### src/rtl/serial_subtractor_ctrl.sv
// serial_subtractor_ctrl
//   Bit-serial unsigned subtractor d = a - b. One 1-bit subtract cell with a
//   borrow flip-flop is reused over WIDTH cycles, LSB first, under a
//   start/busy/done handshake.
//
// Ports
//   clk     in   1      rising-edge clock
//   rst     in   1      synchronous active-high reset
//   start   in   1      request, sampled only while idle
//   a       in   WIDTH  minuend, captured on the accepting edge
//   b       in   WIDTH  subtrahend, captured on the accepting edge
//   busy    out  1      high while bits are being processed
//   done    out  1      one-cycle pulse, d/borrow valid
//   d       out  WIDTH  registered difference, a - b mod 2^WIDTH
//   borrow  out  1      registered final borrow (a < b)
//
// state | meaning
// ------+-------------------------------------------------------------
// IDLE  | waiting for start; operands loaded on the accepting edge
// RUN   | one bit per cycle through the subtract cell, WIDTH cycles
// DONE  | done pulse for one cycle, then back to IDLE

module serial_subtractor_ctrl #(
    parameter int WIDTH = 8
) (
    input  logic             clk,
    input  logic             rst,
    input  logic             start,
    input  logic [WIDTH-1:0] a,
    input  logic [WIDTH-1:0] b,
    output logic             busy,
    output logic             done,
    output logic [WIDTH-1:0] d,
    output logic             borrow
);

    localparam int CW = (WIDTH > 1) ? $clog2(WIDTH) : 1;
    localparam logic [CW-1:0] CNT_LAST = CW'(WIDTH - 1);

    typedef enum logic [1:0] {
        IDLE = 2'd0,
        RUN  = 2'd1,
        DONE = 2'd2
    } state_t;

    state_t state, state_next;

    logic [WIDTH-1:0] a_sh, b_sh, res_sh;
    logic [CW-1:0]    cnt;
    logic             br;

    logic             x, y, diff, br_next, last_bit;
    logic [WIDTH-1:0] res_next;

    // Subtract cell and result shift. Shifting the whole register and then
    // overwriting the MSB keeps the expression valid for WIDTH=1.
    always_comb begin
        x        = a_sh[0];
        y        = b_sh[0];
        diff     = x ^ y ^ br;
        br_next  = (~x & y) | (~(x ^ y) & br);
        res_next = res_sh >> 1;
        res_next[WIDTH-1] = diff;
        last_bit = (cnt == CNT_LAST);
    end

    // State register
    always_ff @(posedge clk) begin
        if (rst) begin
            state <= IDLE;
        end else begin
            state <= state_next;
        end
    end

    // Next-state logic
    always_comb begin
        state_next = state;
        case (state)
            IDLE:    if (start) state_next = RUN;
            RUN:     if (last_bit) state_next = DONE;
            DONE:    state_next = IDLE;
            default: state_next = IDLE;
        endcase
    end

    // Outputs decode straight from the state register, so they are glitch-free
    // registered signals with no path from the inputs.
    always_comb begin
        busy = (state == RUN);
        done = (state == DONE);
    end

    // Datapath
    always_ff @(posedge clk) begin
        if (rst) begin
            a_sh   <= '0;
            b_sh   <= '0;
            res_sh <= '0;
            br     <= 1'b0;
            cnt    <= '0;
            d      <= '0;
            borrow <= 1'b0;
        end else begin
            case (state)
                IDLE: begin
                    if (start) begin
                        a_sh   <= a;
                        b_sh   <= b;
                        res_sh <= '0;
                        br     <= 1'b0;
                        cnt    <= '0;
                    end
                end
                RUN: begin
                    a_sh   <= a_sh >> 1;
                    b_sh   <= b_sh >> 1;
                    res_sh <= res_next;
                    br     <= br_next;
                    // cnt stops at the last bit; it is reloaded on the next accept
                    if (!last_bit) begin
                        cnt <= cnt + 1'b1;
                    end else begin
                        d      <= res_next;
                        borrow <= br_next;
                    end
                end
                default: ;
            endcase
        end
    end

endmodule

### config.mk
export PLATFORM = ihp-sg13g2
export DESIGN_NAME = serial_subtractor_ctrl
export DESIGN_NICKNAME = d
export VERILOG_FILES = /design/src/rtl/serial_subtractor_ctrl.sv
export SDC_FILE = /design/constraint.sdc
export NUM_CORES = 1
export LEC_CHECK = 0
export ABC_AREA = 1
export BUFFER_PORTS_ARGS = -buffer_cell sg13g2_buf_2
export CAP_MARGIN = 0
export CORE_MARGIN = 22
export CORE_UTILIZATION = 60
export DETAILED_ROUTE_END_ITERATION = 7
export PLACE_DENSITY = 0.86
export SYNTH_ARGS = -nofsm -noshare
export SYNTH_HDL_FRONTEND = slang
export SYNTH_SLANG_ARGS = --single-unit
### constraint.sdc
create_clock -name clk -period 1.2 [get_ports clk]
set_input_delay 0.12 -clock clk [delete_from_list [all_inputs] [get_ports clk]]
set_output_delay 0.12 -clock clk [all_outputs]
set_load 0.02 [all_outputs]
Word-level counts from Yosys, hierarchy flattened
Cells that the tools add are included.

Flip-flop bits (word level): 39. Latch bits: 0. RAM bits: 0. Bits in read-only memories: 0. Bits of input ports: 19. Word-level logic and storage cells: 42. Memories kept: 0.

Add/subtract/negate cells: 1. $mul: 0. Div/mod/pow operators: 0. Order comparisons: 0. Eq/ne operators: 6. Shifts and indexed selects: 0. Muxes and demuxes: 14. Bitwise operators: 7. Reduce and logical (&&, ||, !) cells: 6.

Operators with widths (number): case mux 8 bit (2 select lines) (3); two-way mux 8 bit (3); two-way mux 3 bit (2); case mux 3 bit (2 select lines) (1); AND reduction 2 bit (3); two-way mux 2 bit (2); != test 2 bit, second input constant (2); case mux 2 bit (2 select lines) (1); adder 3 x 1 -> 3 bit, second input constant (1); equality test 3 bit, second input constant (1); AND reduction 3 bit (1); AND 1 bit (2); equality test 2 x 1 -> 1 bit, second input constant (1); equality test 2 bit, second input constant (1); logical NOT 2 bit (1); != test 2 x 1 -> 1 bit, second input constant (1); inverter 1 bit (2); case mux 1 bit (2 select lines) (1); nonzero test 2 bit (1); XOR 1 bit (2); two-way mux 1 bit (1); OR 1 bit (1).

Logic depth before layout (Yosys ltp)
Gate-level depths: netlist of the first run.

Word-level depth: 5. Mapped depth: 7. Depth with buffers taken out: 7.

Worst setup path before layout of the first run
OpenSTA, ideal clock, no wires.

Kind: flip-flop to flip-flop. Start: register state[0]. End: register d[6]. Library setup time: 0.122 ns. Arrival time: 0.703 ns. Required time: 1.078 ns. Setup slack: 0.375 ns. Cell stages (with the launch flop): 7. Path buffers: 1. Clock period less this slack: 0.825 ns. Path through: dfrbpq_1 -> nand2_2 -> inv_4 -> nand2_2 -> buf_4 -> o21ai_1 -> a21oi_1.

Cells in the longest elaborated chain, start to end: 2.

RTL lines: from (decl) (line 46) `state_t state, state_next;`; from (signal assigned) (line 72) `state <= state_next;`; equality test 2 x 1 -> 1 bit; net busy (line 31) `output logic busy,`; AND reduction 2 bit (no line); to (signal assigned) (line 124) `d <= res_next;`; to (decl) (line 33) `output logic [WIDTH-1:0] d,`.

The timed path passes the listed nets, and every way through them passes these cells. A chain may end at the register's enable or synchronous reset.

Final worst setup path of the first run
Start: register state[0]. End: output port busy.

Cells in the longest elaborated chain, start to end: 1.

RTL lines: equality test 2 x 1 -> 1 bit (line 90) `busy = (state == RUN);`; to (decl) (line 31).

No other way between the ends.

==> results by group, run 1 <==
Die
  – Rows: 19
  – Tapcell Cnt: 0
  – Die height: 117 um
  – Die ar.: 13,600 um2
  – I/O Pins: 30
  – Core area: 5210 um2
  – Initial Util: approximately three fifths
  – Die width: approximately 120 um

Route
  – Iteration-0 DRC Markers: a little under 80
  – Routed vias/inst: a little over 5
  – 1st-pass router iterations: 4
  – Vias: 1,436
  – DRT antenna net count: 0
  – DRC viols: 0
  – Total wire length: roughly 5400 um
  – DR WL/cell: roughly 19 um

Timing
  – Max Freq: roughly 950 MHz
  – Min Tclk post-route: ~1000 ps
  – Max-fanout violation count: 0
  – Max Slew Vio Count: 0
  – Sum Neg Setup Slack: 0 ps
  – Unrepaired setup endpoints after global routing: no
  – Final Hold Fails: 0
  – Slew at the pin closest to its max-slew limit: around 230 ps
  – Final period util: between 80% and 90%
  – Slew HR: around nine tenths
  – Setup violators final: 0
  – Setup Skew: 3.44 ps

Outcome
  – Run status: completed

Yosys
  – Synthesized instance count: between 150 and 200
  – Library cells used by synthesis: 18
  – Synth warn: 1
  – Synth top area cells: dfrbpq_1, a21oi_1, o21ai_1
  – Cell taking the most area after synthesis: dfrbpq_1
  – Register area share after synthesis: approximately three fifths
  – #FFs+latches synth: 38
  – Synth Cell Area: about 3200 um2
  – Synth top area share: between 50% and 60%
  – Mean Syn Cell Area: ~16 um2

Global route
  – Initial antenna violation count: 0
  – Global-route wire length before repair: roughly 9000 um
  – Largest net degree at the start of global routing: 9
  – Vias in the first global route: 1,495
  – GR Util All Layers: around 6.0%
  – GR Overflow Total: 0

Pwr
  – Maximum VDD drop: 5280 uV
  – Overall power: approximately 2500 uW
  – Clock network power share: 21.8%
  – Pint: 2120 uW
  – Sequential power share: a little under three quarters
  – PD cells: 642 nW/um2
  – Switching share of power: around 16%
  – Pleak: a little over 0.1 uW
  – Sw Pwr: between 300 and 400 uW
  – Comb pwr share: about 7.0%

Placement
  – Port-buffer cells: 29
  – GP Congestion: 0.486
  – Placed cell count: about 270
  – Post-detail-place hpwl: roughly 4300 um

Worst hold path
  – Worst Hold Depth: 2
  – Hold Path Sink: b_sh[7]$_SDFFE_PP0P_
  – Hold path startpoint: rst
  – Hold WC Path Type: primary input to flip-flop

Worst setup path
  – Reg2Reg Depth: 6
  – Worst setup path class: flip-flop to output port
  – Crit Path Max Fanout: 8
  – Reg2Reg Launch Point: state[0]$_SDFFE_PP0P_
  – Reg2reg end: a_sh[3]$_SDFFE_PP0P_
  – Required @ worst endpoint: approximately 1100 ps
  – Critical Path Source Type: flip-flop
  – Crit end category: output port
  – R2R setup slack: 170 ps
  – Worst EP arrival: just over 900 ps

Cells and area
  – Area occupied by multi-input gates: 1110 um2
  – Non-filler instance count after layout: 280
  – Nets: ~300
  – Ant diodes: 0
  – Share of cells above drive strength 1: around 16%
  – # fillers: around 230
  – Layout Area Growth over Synthesis: 23.4%
  – Register area: between 1500 and 2000 um2

Clock network
  – CTS H-tree depth: 3
  – TritonCTS sink count: 38
  – CTS tree: done
  – CTS buffer count: 9
  – Post-CTS resize count: 0
  – Hold Buf Count CTS: 0
  – Root Driver: buf_4
  – Clock tree buffer depth: 2
  – Clock latency on the worst-skew pair: roughly 220 ps
  – CTS clk-pin slew, worst paths: approximately 40 ps
  – Post-CTS Setup Bufs: 0

Run
  – Max cap viols: 0
state kept, by name (all words and copies together) (netlist names):
signal / flops
a_sh: 8
b_sh: 8
borrow: 1
br: 1
res_sh: 7
d: 8
state: 2
cnt: 3
synth_stat cells (all sizes together):
master	number
nand2	12
a22oi	8
buf	12
inv	17
dfrbpq	38
nand3	2
tiehi	1
nand2b	1
nor2	19
nor2b	14
a21oi	42
o21ai	25
nor3	3
placed cells by master (no fill, tap or decap):
| cell | n |
|---|---|
| inv_1 | 17 |
| inv_4 | 1 |
| nand2b_1 | 1 |
| tiehi | 38 |
| nor2b_1 | 14 |
| nand2_1 | 10 |
| buf_4 | 11 |
| nor2_1 | 19 |
| nand2_2 | 2 |
| dfrbpq_1 | 38 |
| buf_1 | 18 |
| nor3_1 | 3 |
| a21oi_1 | 42 |
| buf_2 | 30 |
| a22oi_1 | 8 |
| inv_2 | 1 |
| o21ai_1 | 25 |
| nand3_1 | 2 |
metrics by stage:
step / hold slack (ps) / area [um2] / util, % / setup WS (ps)
3_5_place_dp: 271 / 3780 / 72.6 / 190
3_3_place_gp: 266 / 3780 / 72.6 / 269
5_1_grt: 28.1 / 3920 / 75.3 / 72.5
2_1_floorplan: 256 / 3440 / - / 375
6_report: 43.0 / 3920 / 75.3 / 151
4_1_cts: 38.1 / 3920 / 75.3 / 137
worst max-delay path: stages (launching register included):
cell      delay [ps]
dfrbpq_1         220
nand2_2          170
inv_4             70
buf_1            120
buf_2            120
cell families (layout without fill, tap and decap cells):
kind of cell / after synthesis / count (layout) / synth area share (%)
other: 1 / 38 / 0.229
buffers and inverters: 29 / 78 / 6.23
AND/OR/NAND/NOR: 51 / 51 / 13.0
AO/OA/AOI/OAI: 75 / 75 / 21.9
flip-flops: 38 / 38 / 58.6
area by class of cell:
class / instances / area share [%]
Clock buffer: 9 / 3.33
Inverter: 17 / 2.55
Timing Repair Buffer: 50 / 11.0
Tie cell: 38 / 7.04
Multi-Input combinational cell: 126 / 28.3
Sequential cell: 38 / 47.5
Clock inverter: 2 / 0.278
how the worst max path moves through the flow:
stage / from / endpoint / slack, ps / depth (start not counted)
global route: state[0]$_SDFFE_PP0P_ / busy / 70 / 4
CTS: state[0]$_SDFFE_PP0P_ / busy / 140 / 4
floorplan: state[0]$_SDFFE_PP0P_ / d[6]$_SDFFE_PP0P_ / 370 / 6
detailed placement: state[0]$_SDFFE_PP0P_ / a_sh[3]$_SDFFE_PP0P_ / 190 / 6
finish: state[0]$_SDFFE_PP0P_ / busy / 150 / 4
global placement: state[0]$_SDFFE_PP0P_ / a_sh[4]$_SDFFE_PP0P_ / 270 / 6
routing by layer:
| metal | up-vias | GRT usage (%) | wire length (um) |
|---|---|---|---|
| Metal4 | 2 | 0 | 226 |
| Metal2 | 584 | 17.3 | 3160 |
| Metal5 | - | 0 | 19 |
| Metal3 | 36 | 8.07 | 2020 |
| Metal1 | 814 | - | - |
power by group through the flow:
stage | logic, uW | clock network [uW] | registers [uW]
floorplan | 118 | 0 | 1800
global placement | 168 | 0 | 1810
detailed placement | 174 | 0 | 1810
CTS | 175 | 568 | 1790
global route | 201 | 618 | 1790
finish | 176 | 548 | 1790
Power figures use the tool's default switching activity.
==> run 2, diff against run 1 <==
CORE_MARGIN = default   (was 22)
==> results by group, run 2 (synthesized netlist as in run 1, its figures left out) <==
Placement
  – Post-detail-place hpwl: 3980 um
  – GP Congestion: between 0.4 and 0.5
  – Placed inst area: roughly 3800 um2
  – Port-buffer cells: 29

Clock network
  – CTS clk-pin slew, worst paths: roughly 40 ps
  – CTS H-tree depth: 3
  – Post-CTS resize count: 0
  – CTS buffer count: 9
  – CTS tree: done
  – Clock tree buffer depth: 2
  – Post-CTS Setup Bufs: 0
  – Clock latency on the worst-skew pair: ~220 ps
  – Hold Buf Count CTS: 0
  – TritonCTS sink count: 38
  – Root Driver: buf_4

Worst setup path
  – Required @ worst endpoint: around 1100 ps
  – Critical-path cell list: nand2_2, inv_4, buf_1, buf_2
  – Max incr delay on CP: approximately 220 ps
  – Worst EP arrival: about 880 ps
  – Slowest cell on crit path: dfrbpq_1
  – CP Buf/Inv Count: 3
  – Critical Path Source Type: flip-flop
  – Worst setup path class: flip-flop to output port
  – Crit Path Max Fanout: 8
  – Crit path max-delay family: buffers and inverters
  – Crit end category: output port

Cells and area
  – Commonest non-fill, non-tap cell in the layout: a21oi_1
  – # fillers: 220
  – Share of cells above drive strength 1: between 10% and 20%
  – Nets: between 200 and 300
  – Layout Area Growth over Synthesis: 23.0%
  – Ant diodes: 0
  – Area occupied by multi-input gates: around 1100 um2
  – Register area: roughly 1900 um2
  – Biggest regs: a_sh: 8 flops, b_sh: 8 flops, d: 8 flops
  – Most frequent cells in the layout: a21oi_1, dfrbpq_1, tiehi
  – Final instance area: around 3900 um2

Global route
  – Initial antenna violation count: 0
  – GR Util All Layers: 6.85%
  – Global-route wire length before repair: roughly 8600 um
  – Vias in the first global route: between 1,000 and 1,500
  – GR Overflow Total: 0
  – Largest net degree at the start of global routing: 9

Timing
  – Slew at the pin closest to its max-slew limit: 234 ps
  – Setup violators final: 0
  – Final Hold Fails: 0
  – Setup Skew: around 5 ps
  – Max-fanout violation count: 0
  – Slew HR: 90.7%
  – Sum Neg Setup Slack: 0 ps
  – Hold_ws: roughly 98 ps
  – Final period util: 83.7%
  – Max Freq: 996 MHz
  – Max Slew Vio Count: 0
  – Unrepaired setup endpoints after global routing: no
  – Min Tclk post-route: around 1000 ps

Die
  – Initial Util: between 60% and 70%
  – Core area: between 4000 and 5000 um2
  – I/O Pins: 30
  – Die height: roughly 110 um
  – Tapcell Cnt: 0
  – Die ar.: 11,600 um2
  – Rows: 18
  – Die width: around 110 um

Route
  – Iteration-0 DRC Markers: 119
  – DRC viols: 0
  – DR WL/cell: 18.5 um
  – Routed vias/inst: about 5.3
  – Metal2 wire length: approximately 3000 um
  – 1st-pass router iterations: 4
  – DRT antenna net count: 0
  – Total wire length: just over 5000 um
  – Metal3 WL: 2080 um
  – Vias: between 1,000 and 1,500
  – Metal4 routed WL: 100 um

Pwr
  – Pleak: roughly 0.084 uW
  – PD cells: between 600 and 700 nW/um2
  – Maximum VDD drop: just over 5000 uV
  – Overall power: 2530 uW

Worst hold path
  – Hold WC Path Type: primary input to flip-flop

Outcome
  – Run status: completed

Run
  – Max cap viols: 0
-- run 2: cell count changes in the layout (fill, tap and decap cells not counted) --
cell | previous run | this run
buf_2 | 30 | 31
buf_1 | 18 | 19
buf_4 | 11 | 9
-- run 2: routing by layer --
layer,GRT usage [%],part of all wire (%)
Metal4,0,1.9
Metal5,0,0
Metal2,18.9,58
Metal3,9.63,40
-- run 2: per-stage QoR --
stage	cells	worst slack, ps	utilization, %
after floorplan	231	375	-
after global placement	269	278	76.3
after detailed placement	269	229	76.3
after CTS	280	194	79.2
after global routing	280	116	79.2
final	280	196	79.2
-- run 2: layout make-up --
| type | instances | area share (%) |
|---|---|---|
| clock inverters | 2 | 0.279 |
| repair buffers | 50 | 10.7 |
| tie cells | 38 | 7.06 |
| multi-input cells | 126 | 28.4 |
| inverters | 17 | 2.55 |
| clock buffers | 9 | 3.34 |
| flip-flops and latches | 38 | 47.7 |
-- run 2: power by group --
group | internal (uW) | switching (uW)
logic | 70.3 | 103
clock network | 280 | 282
registers | 1770 | 20.7
-- run 2: worst paths after layout --
path	startpoint	endpoint	slack [ps]	cells past startpoint
worst min-delay path	b[7]	b_sh[7]$_SDFFE_PP0P_	100	3
worst max register to register	state[0]$_SDFFE_PP0P_	a_sh[4]$_SDFFE_PP0P_	210	6
worst min register to register	d[4]$_SDFFE_PP0P_	d[4]$_SDFFE_PP0P_	290	2
worst max-delay path	state[0]$_SDFFE_PP0P_	busy	200	4
-- run 2: worst register-to-register path: cells and delay by family (launching register included) --
family	cells	stage delay (ps)
AND/OR/NAND/NOR	2	180
flip-flops	1	220
buffers and inverters	2	290
AO/OA/AOI/OAI	2	150
==> run 3, diff against run 2 <==
ABC_AREA = 0   (was 1)
CORE_UTILIZATION = 56   (was 60)
PLACE_DENSITY = 0.81   (was 0.86)
clock period = 1 ns   (was 1.2 ns; I/O delays follow)
==> results by group, run 3 <==
Pwr
  – Sw Pwr: 502 uW
  – Switching share of power: around 16%
  – Overall power: 3100 uW
  – Comb pwr share: under 10%
  – Maximum VDD drop: ~5000 uV
  – Sequential power share: between 60% and 70%
  – PD cells: approximately 730 nW/um2
  – Clock network power share: around 22%
  – Pleak: around 0.12 uW
  – Pint: about 2600 uW

Die
  – I/O Pins: 30
  – Die ar.: 12,600 um2
  – Rows: 20
  – Initial Util: between 50% and 60%
  – Die width: about 110 um
  – Die height: 112 um
  – Tapcell Cnt: 0
  – Core area: just under 6000 um2

Clock network
  – CTS clk-pin slew, worst paths: 40 ps
  – Clock latency on the worst-skew pair: ~230 ps
  – TritonCTS sink count: 38
  – CTS tree: done
  – CTS buffer count: 9
  – Root Driver: buf_4
  – CTS H-tree depth: 3
  – Hold Buf Count CTS: 0
  – Clock tree buffer depth: 2

Cells and area
  – Commonest non-fill, non-tap cell in the layout: nor2_1
  – Layout Area Growth over Synthesis: 25.7%
  – Final core utilization: 72.8%
  – Non-filler instance count after layout: about 280
  – Share of cells above drive strength 1: ~22%
  – Biggest regs: a_sh: 8 flops, b_sh: 8 flops, d: 8 flops
  – Ant diodes: 0
  – Most frequent cells in the layout: nor2_1, dfrbpq_1, tiehi
  – Nets: about 300

Route
  – DRT antenna net count: 0
  – Iteration-0 DRC Markers: 75
  – DR WL/cell: between 20 and 25 um
  – DRC viols: 0
  – Metal3 WL: around 2300 um
  – Vias: approximately 1,500
  – Total wire length: around 5700 um
  – Metal2 wire length: ~3200 um
  – 1st-pass router iterations: 4
  – Metal4 routed WL: around 210 um
  – Routed vias/inst: between 5 and 6

Timing
  – Min Tclk post-route: 959 ps
  – Sum Neg Setup Slack: 0 ps
  – Max Slew Vio Count: 0
  – Setup Skew: between 4 and 5 ps
  – Setup violators final: 0
  – Max Freq: ~1000 MHz
  – Unrepaired setup endpoints after global routing: yes
  – Final Hold Fails: 0
  – Hold_ws: 39.7 ps
  – Slew HR: about 94%
  – Max-fanout violation count: 0
  – Slew at the pin closest to its max-slew limit: 163 ps
  – Final period util: a little over nine tenths

Yosys
  – Synth top area cells: dfrbpq_1, nor2_1, mux2_1
  – Dominant synthesized flop cell: dfrbpq_1
  – Simple-Gate Fraction of Synth Area: between 20% and 30%
  – Synth Cell Area: around 3400 um2
  – Largest family of logic cells by synthesized area: simple AND/OR/NAND/NOR gates
  – Synth warn: 1
  – Mean Syn Cell Area: ~18 um2
  – Synth top area share: between 50% and 60%
  – Most common cell in the netlist: nor2_1
  – #FFs+latches synth: 38
  – Top cells by count, synth: nor2_1, dfrbpq_1, nand2_1
  – Compound-gate portion of the synthesized area: between 7 and 8%
  – Register area share after synthesis: between 50% and 60%
  – Xor/xnor share of the synthesized area: less than 1%
  – Cell taking the most area after synthesis: dfrbpq_1
  – Mux share of post-synthesis cell area: approximately 7.6%
  – Synthesized instance count: 190
  – Library cells used by synthesis: 26

Global route
  – Largest net degree at the start of global routing: 9
  – Global-route wire length before repair: between 8000 and 9000 um
  – Initial antenna violation count: 0
  – Vias in the first global route: approximately 1,500
  – GR Overflow Total: 0
  – GR Util All Layers: around 6.6%

Worst setup path
  – Crit Path Max Fanout: 6
  – Cell repeated most along the worst path: buf_8
  – Critical Path Source Type: flip-flop
  – Worst EP arrival: between 1000 and 1500 ps
  – CP endpoint: a_sh[6]$_SDFFE_PP0P_
  – Reg2Reg Launch Point: state[1]$_SDFFE_PP0P_
  – Crit end category: flip-flop
  – R2R setup slack: ~41 ps
  – Reg2Reg Depth: 6
  – Required @ worst endpoint: around 1100 ps
  – Critical-path cell list: nand2b_2, buf_8, buf_8, mux2_1, nor2_2, nor3_2
  – Worst Setup SP: state[1]$_SDFFE_PP0P_
  – Worst setup path class: flip-flop to flip-flop
  – Slowest cell on crit path: nand2b_2
  – Reg2reg end: a_sh[6]$_SDFFE_PP0P_
  – Max incr delay on CP: 190 ps

Placement
  – GP Congestion: roughly 0.47
  – Post-detail-place hpwl: 4240 um
  – Port-buffer cells: 29
  – Placed cell count: 266

Worst hold path
  – Hold WC Path Type: primary input to flip-flop

Run
  – Max cap viols: 0

Outcome
  – Run status: completed
[run 3: power groups by stage]
stage	registers (uW)	logic (uW)	clock network [uW]
CTS	2150	240	689
detailed placement	2180	236	0
finish	2150	272	675
global route	2160	300	749
global placement	2180	229	0
floorplan	2170	173	0
[run 3: worst min-delay path by stage]
stage	from	end	slack, ps	cells past startpoint
2_1_floorplan	res_sh[1]$_SDFFE_PP0P_	d[0]$_SDFFE_PP0P_	270	2
3_3_place_gp	rst	a_sh[1]$_SDFFE_PP0P_	270	2
4_1_cts	rst	a_sh[1]$_SDFFE_PP0P_	30	2
3_5_place_dp	rst	a_sh[1]$_SDFFE_PP0P_	280	2
6_report	rst	a_sh[2]$_SDFFE_PP0P_	40	2
5_1_grt	rst	a_sh[2]$_SDFFE_PP0P_	30	2
[run 3: area by class of cell]
cell class | instances | area [um2]
multi-input combinational | 134 | 1320
clock inverter | 2 | 10.9
clock buffer | 9 | 131
fill | 267 | 1580
tie | 38 | 276
inverter | 4 | 34.5
timing repair buffer | 59 | 595
sequential | 38 | 1860
[run 3: what timing repair did]
action                                 in CTS  in global routing
endpoints found under the hold margin       0                  0
setup buffers                               0                  7
setup endpoints to repair                   2                 22
resized for setup                           2                 19
pin swaps                                   0                  4
cloned                                      0                  0
[run 3: cell families (layout without fill, tap and decap cells)]
kind of cell | Yosys count | in the layout
flops | 38 | 38
compound gates | 27 | 27
mux | 14 | 14
other cells | 1 | 38
simple gates | 91 | 91
xor+xnor | 2 | 2
buf+inv | 17 | 74
[run 3: layer usage]
layer / part of all wire [%] / vias up / track usage [%]
Metal1: - / 819 / -
Metal2: 56 / 630 / 17.6
Metal4: 3.7 / 0 / 0
Metal5: 0 / - / 0
Metal3: 40 / 51 / 9.65
[run 3: worst max-delay path, delay by kind of cell (launching register included)]
kind	cells	cell delay, ps
AND/OR/NAND/NOR	3	310
buffers and inverters	2	210
flip-flops	1	180
multiplexers	1	140
[run 3: per-stage QoR]
| stage | setup WS, ps | area, um2 |
|---|---|---|
| after floorplan | 20.8 | 3630 |
| after global placement | 51.2 | 3920 |
| after detailed placement | 8.41 | 3920 |
| after CTS | 3.93 | 4070 |
| after global routing | -33.1 | 4220 |
| final | 41.4 | 4220 |
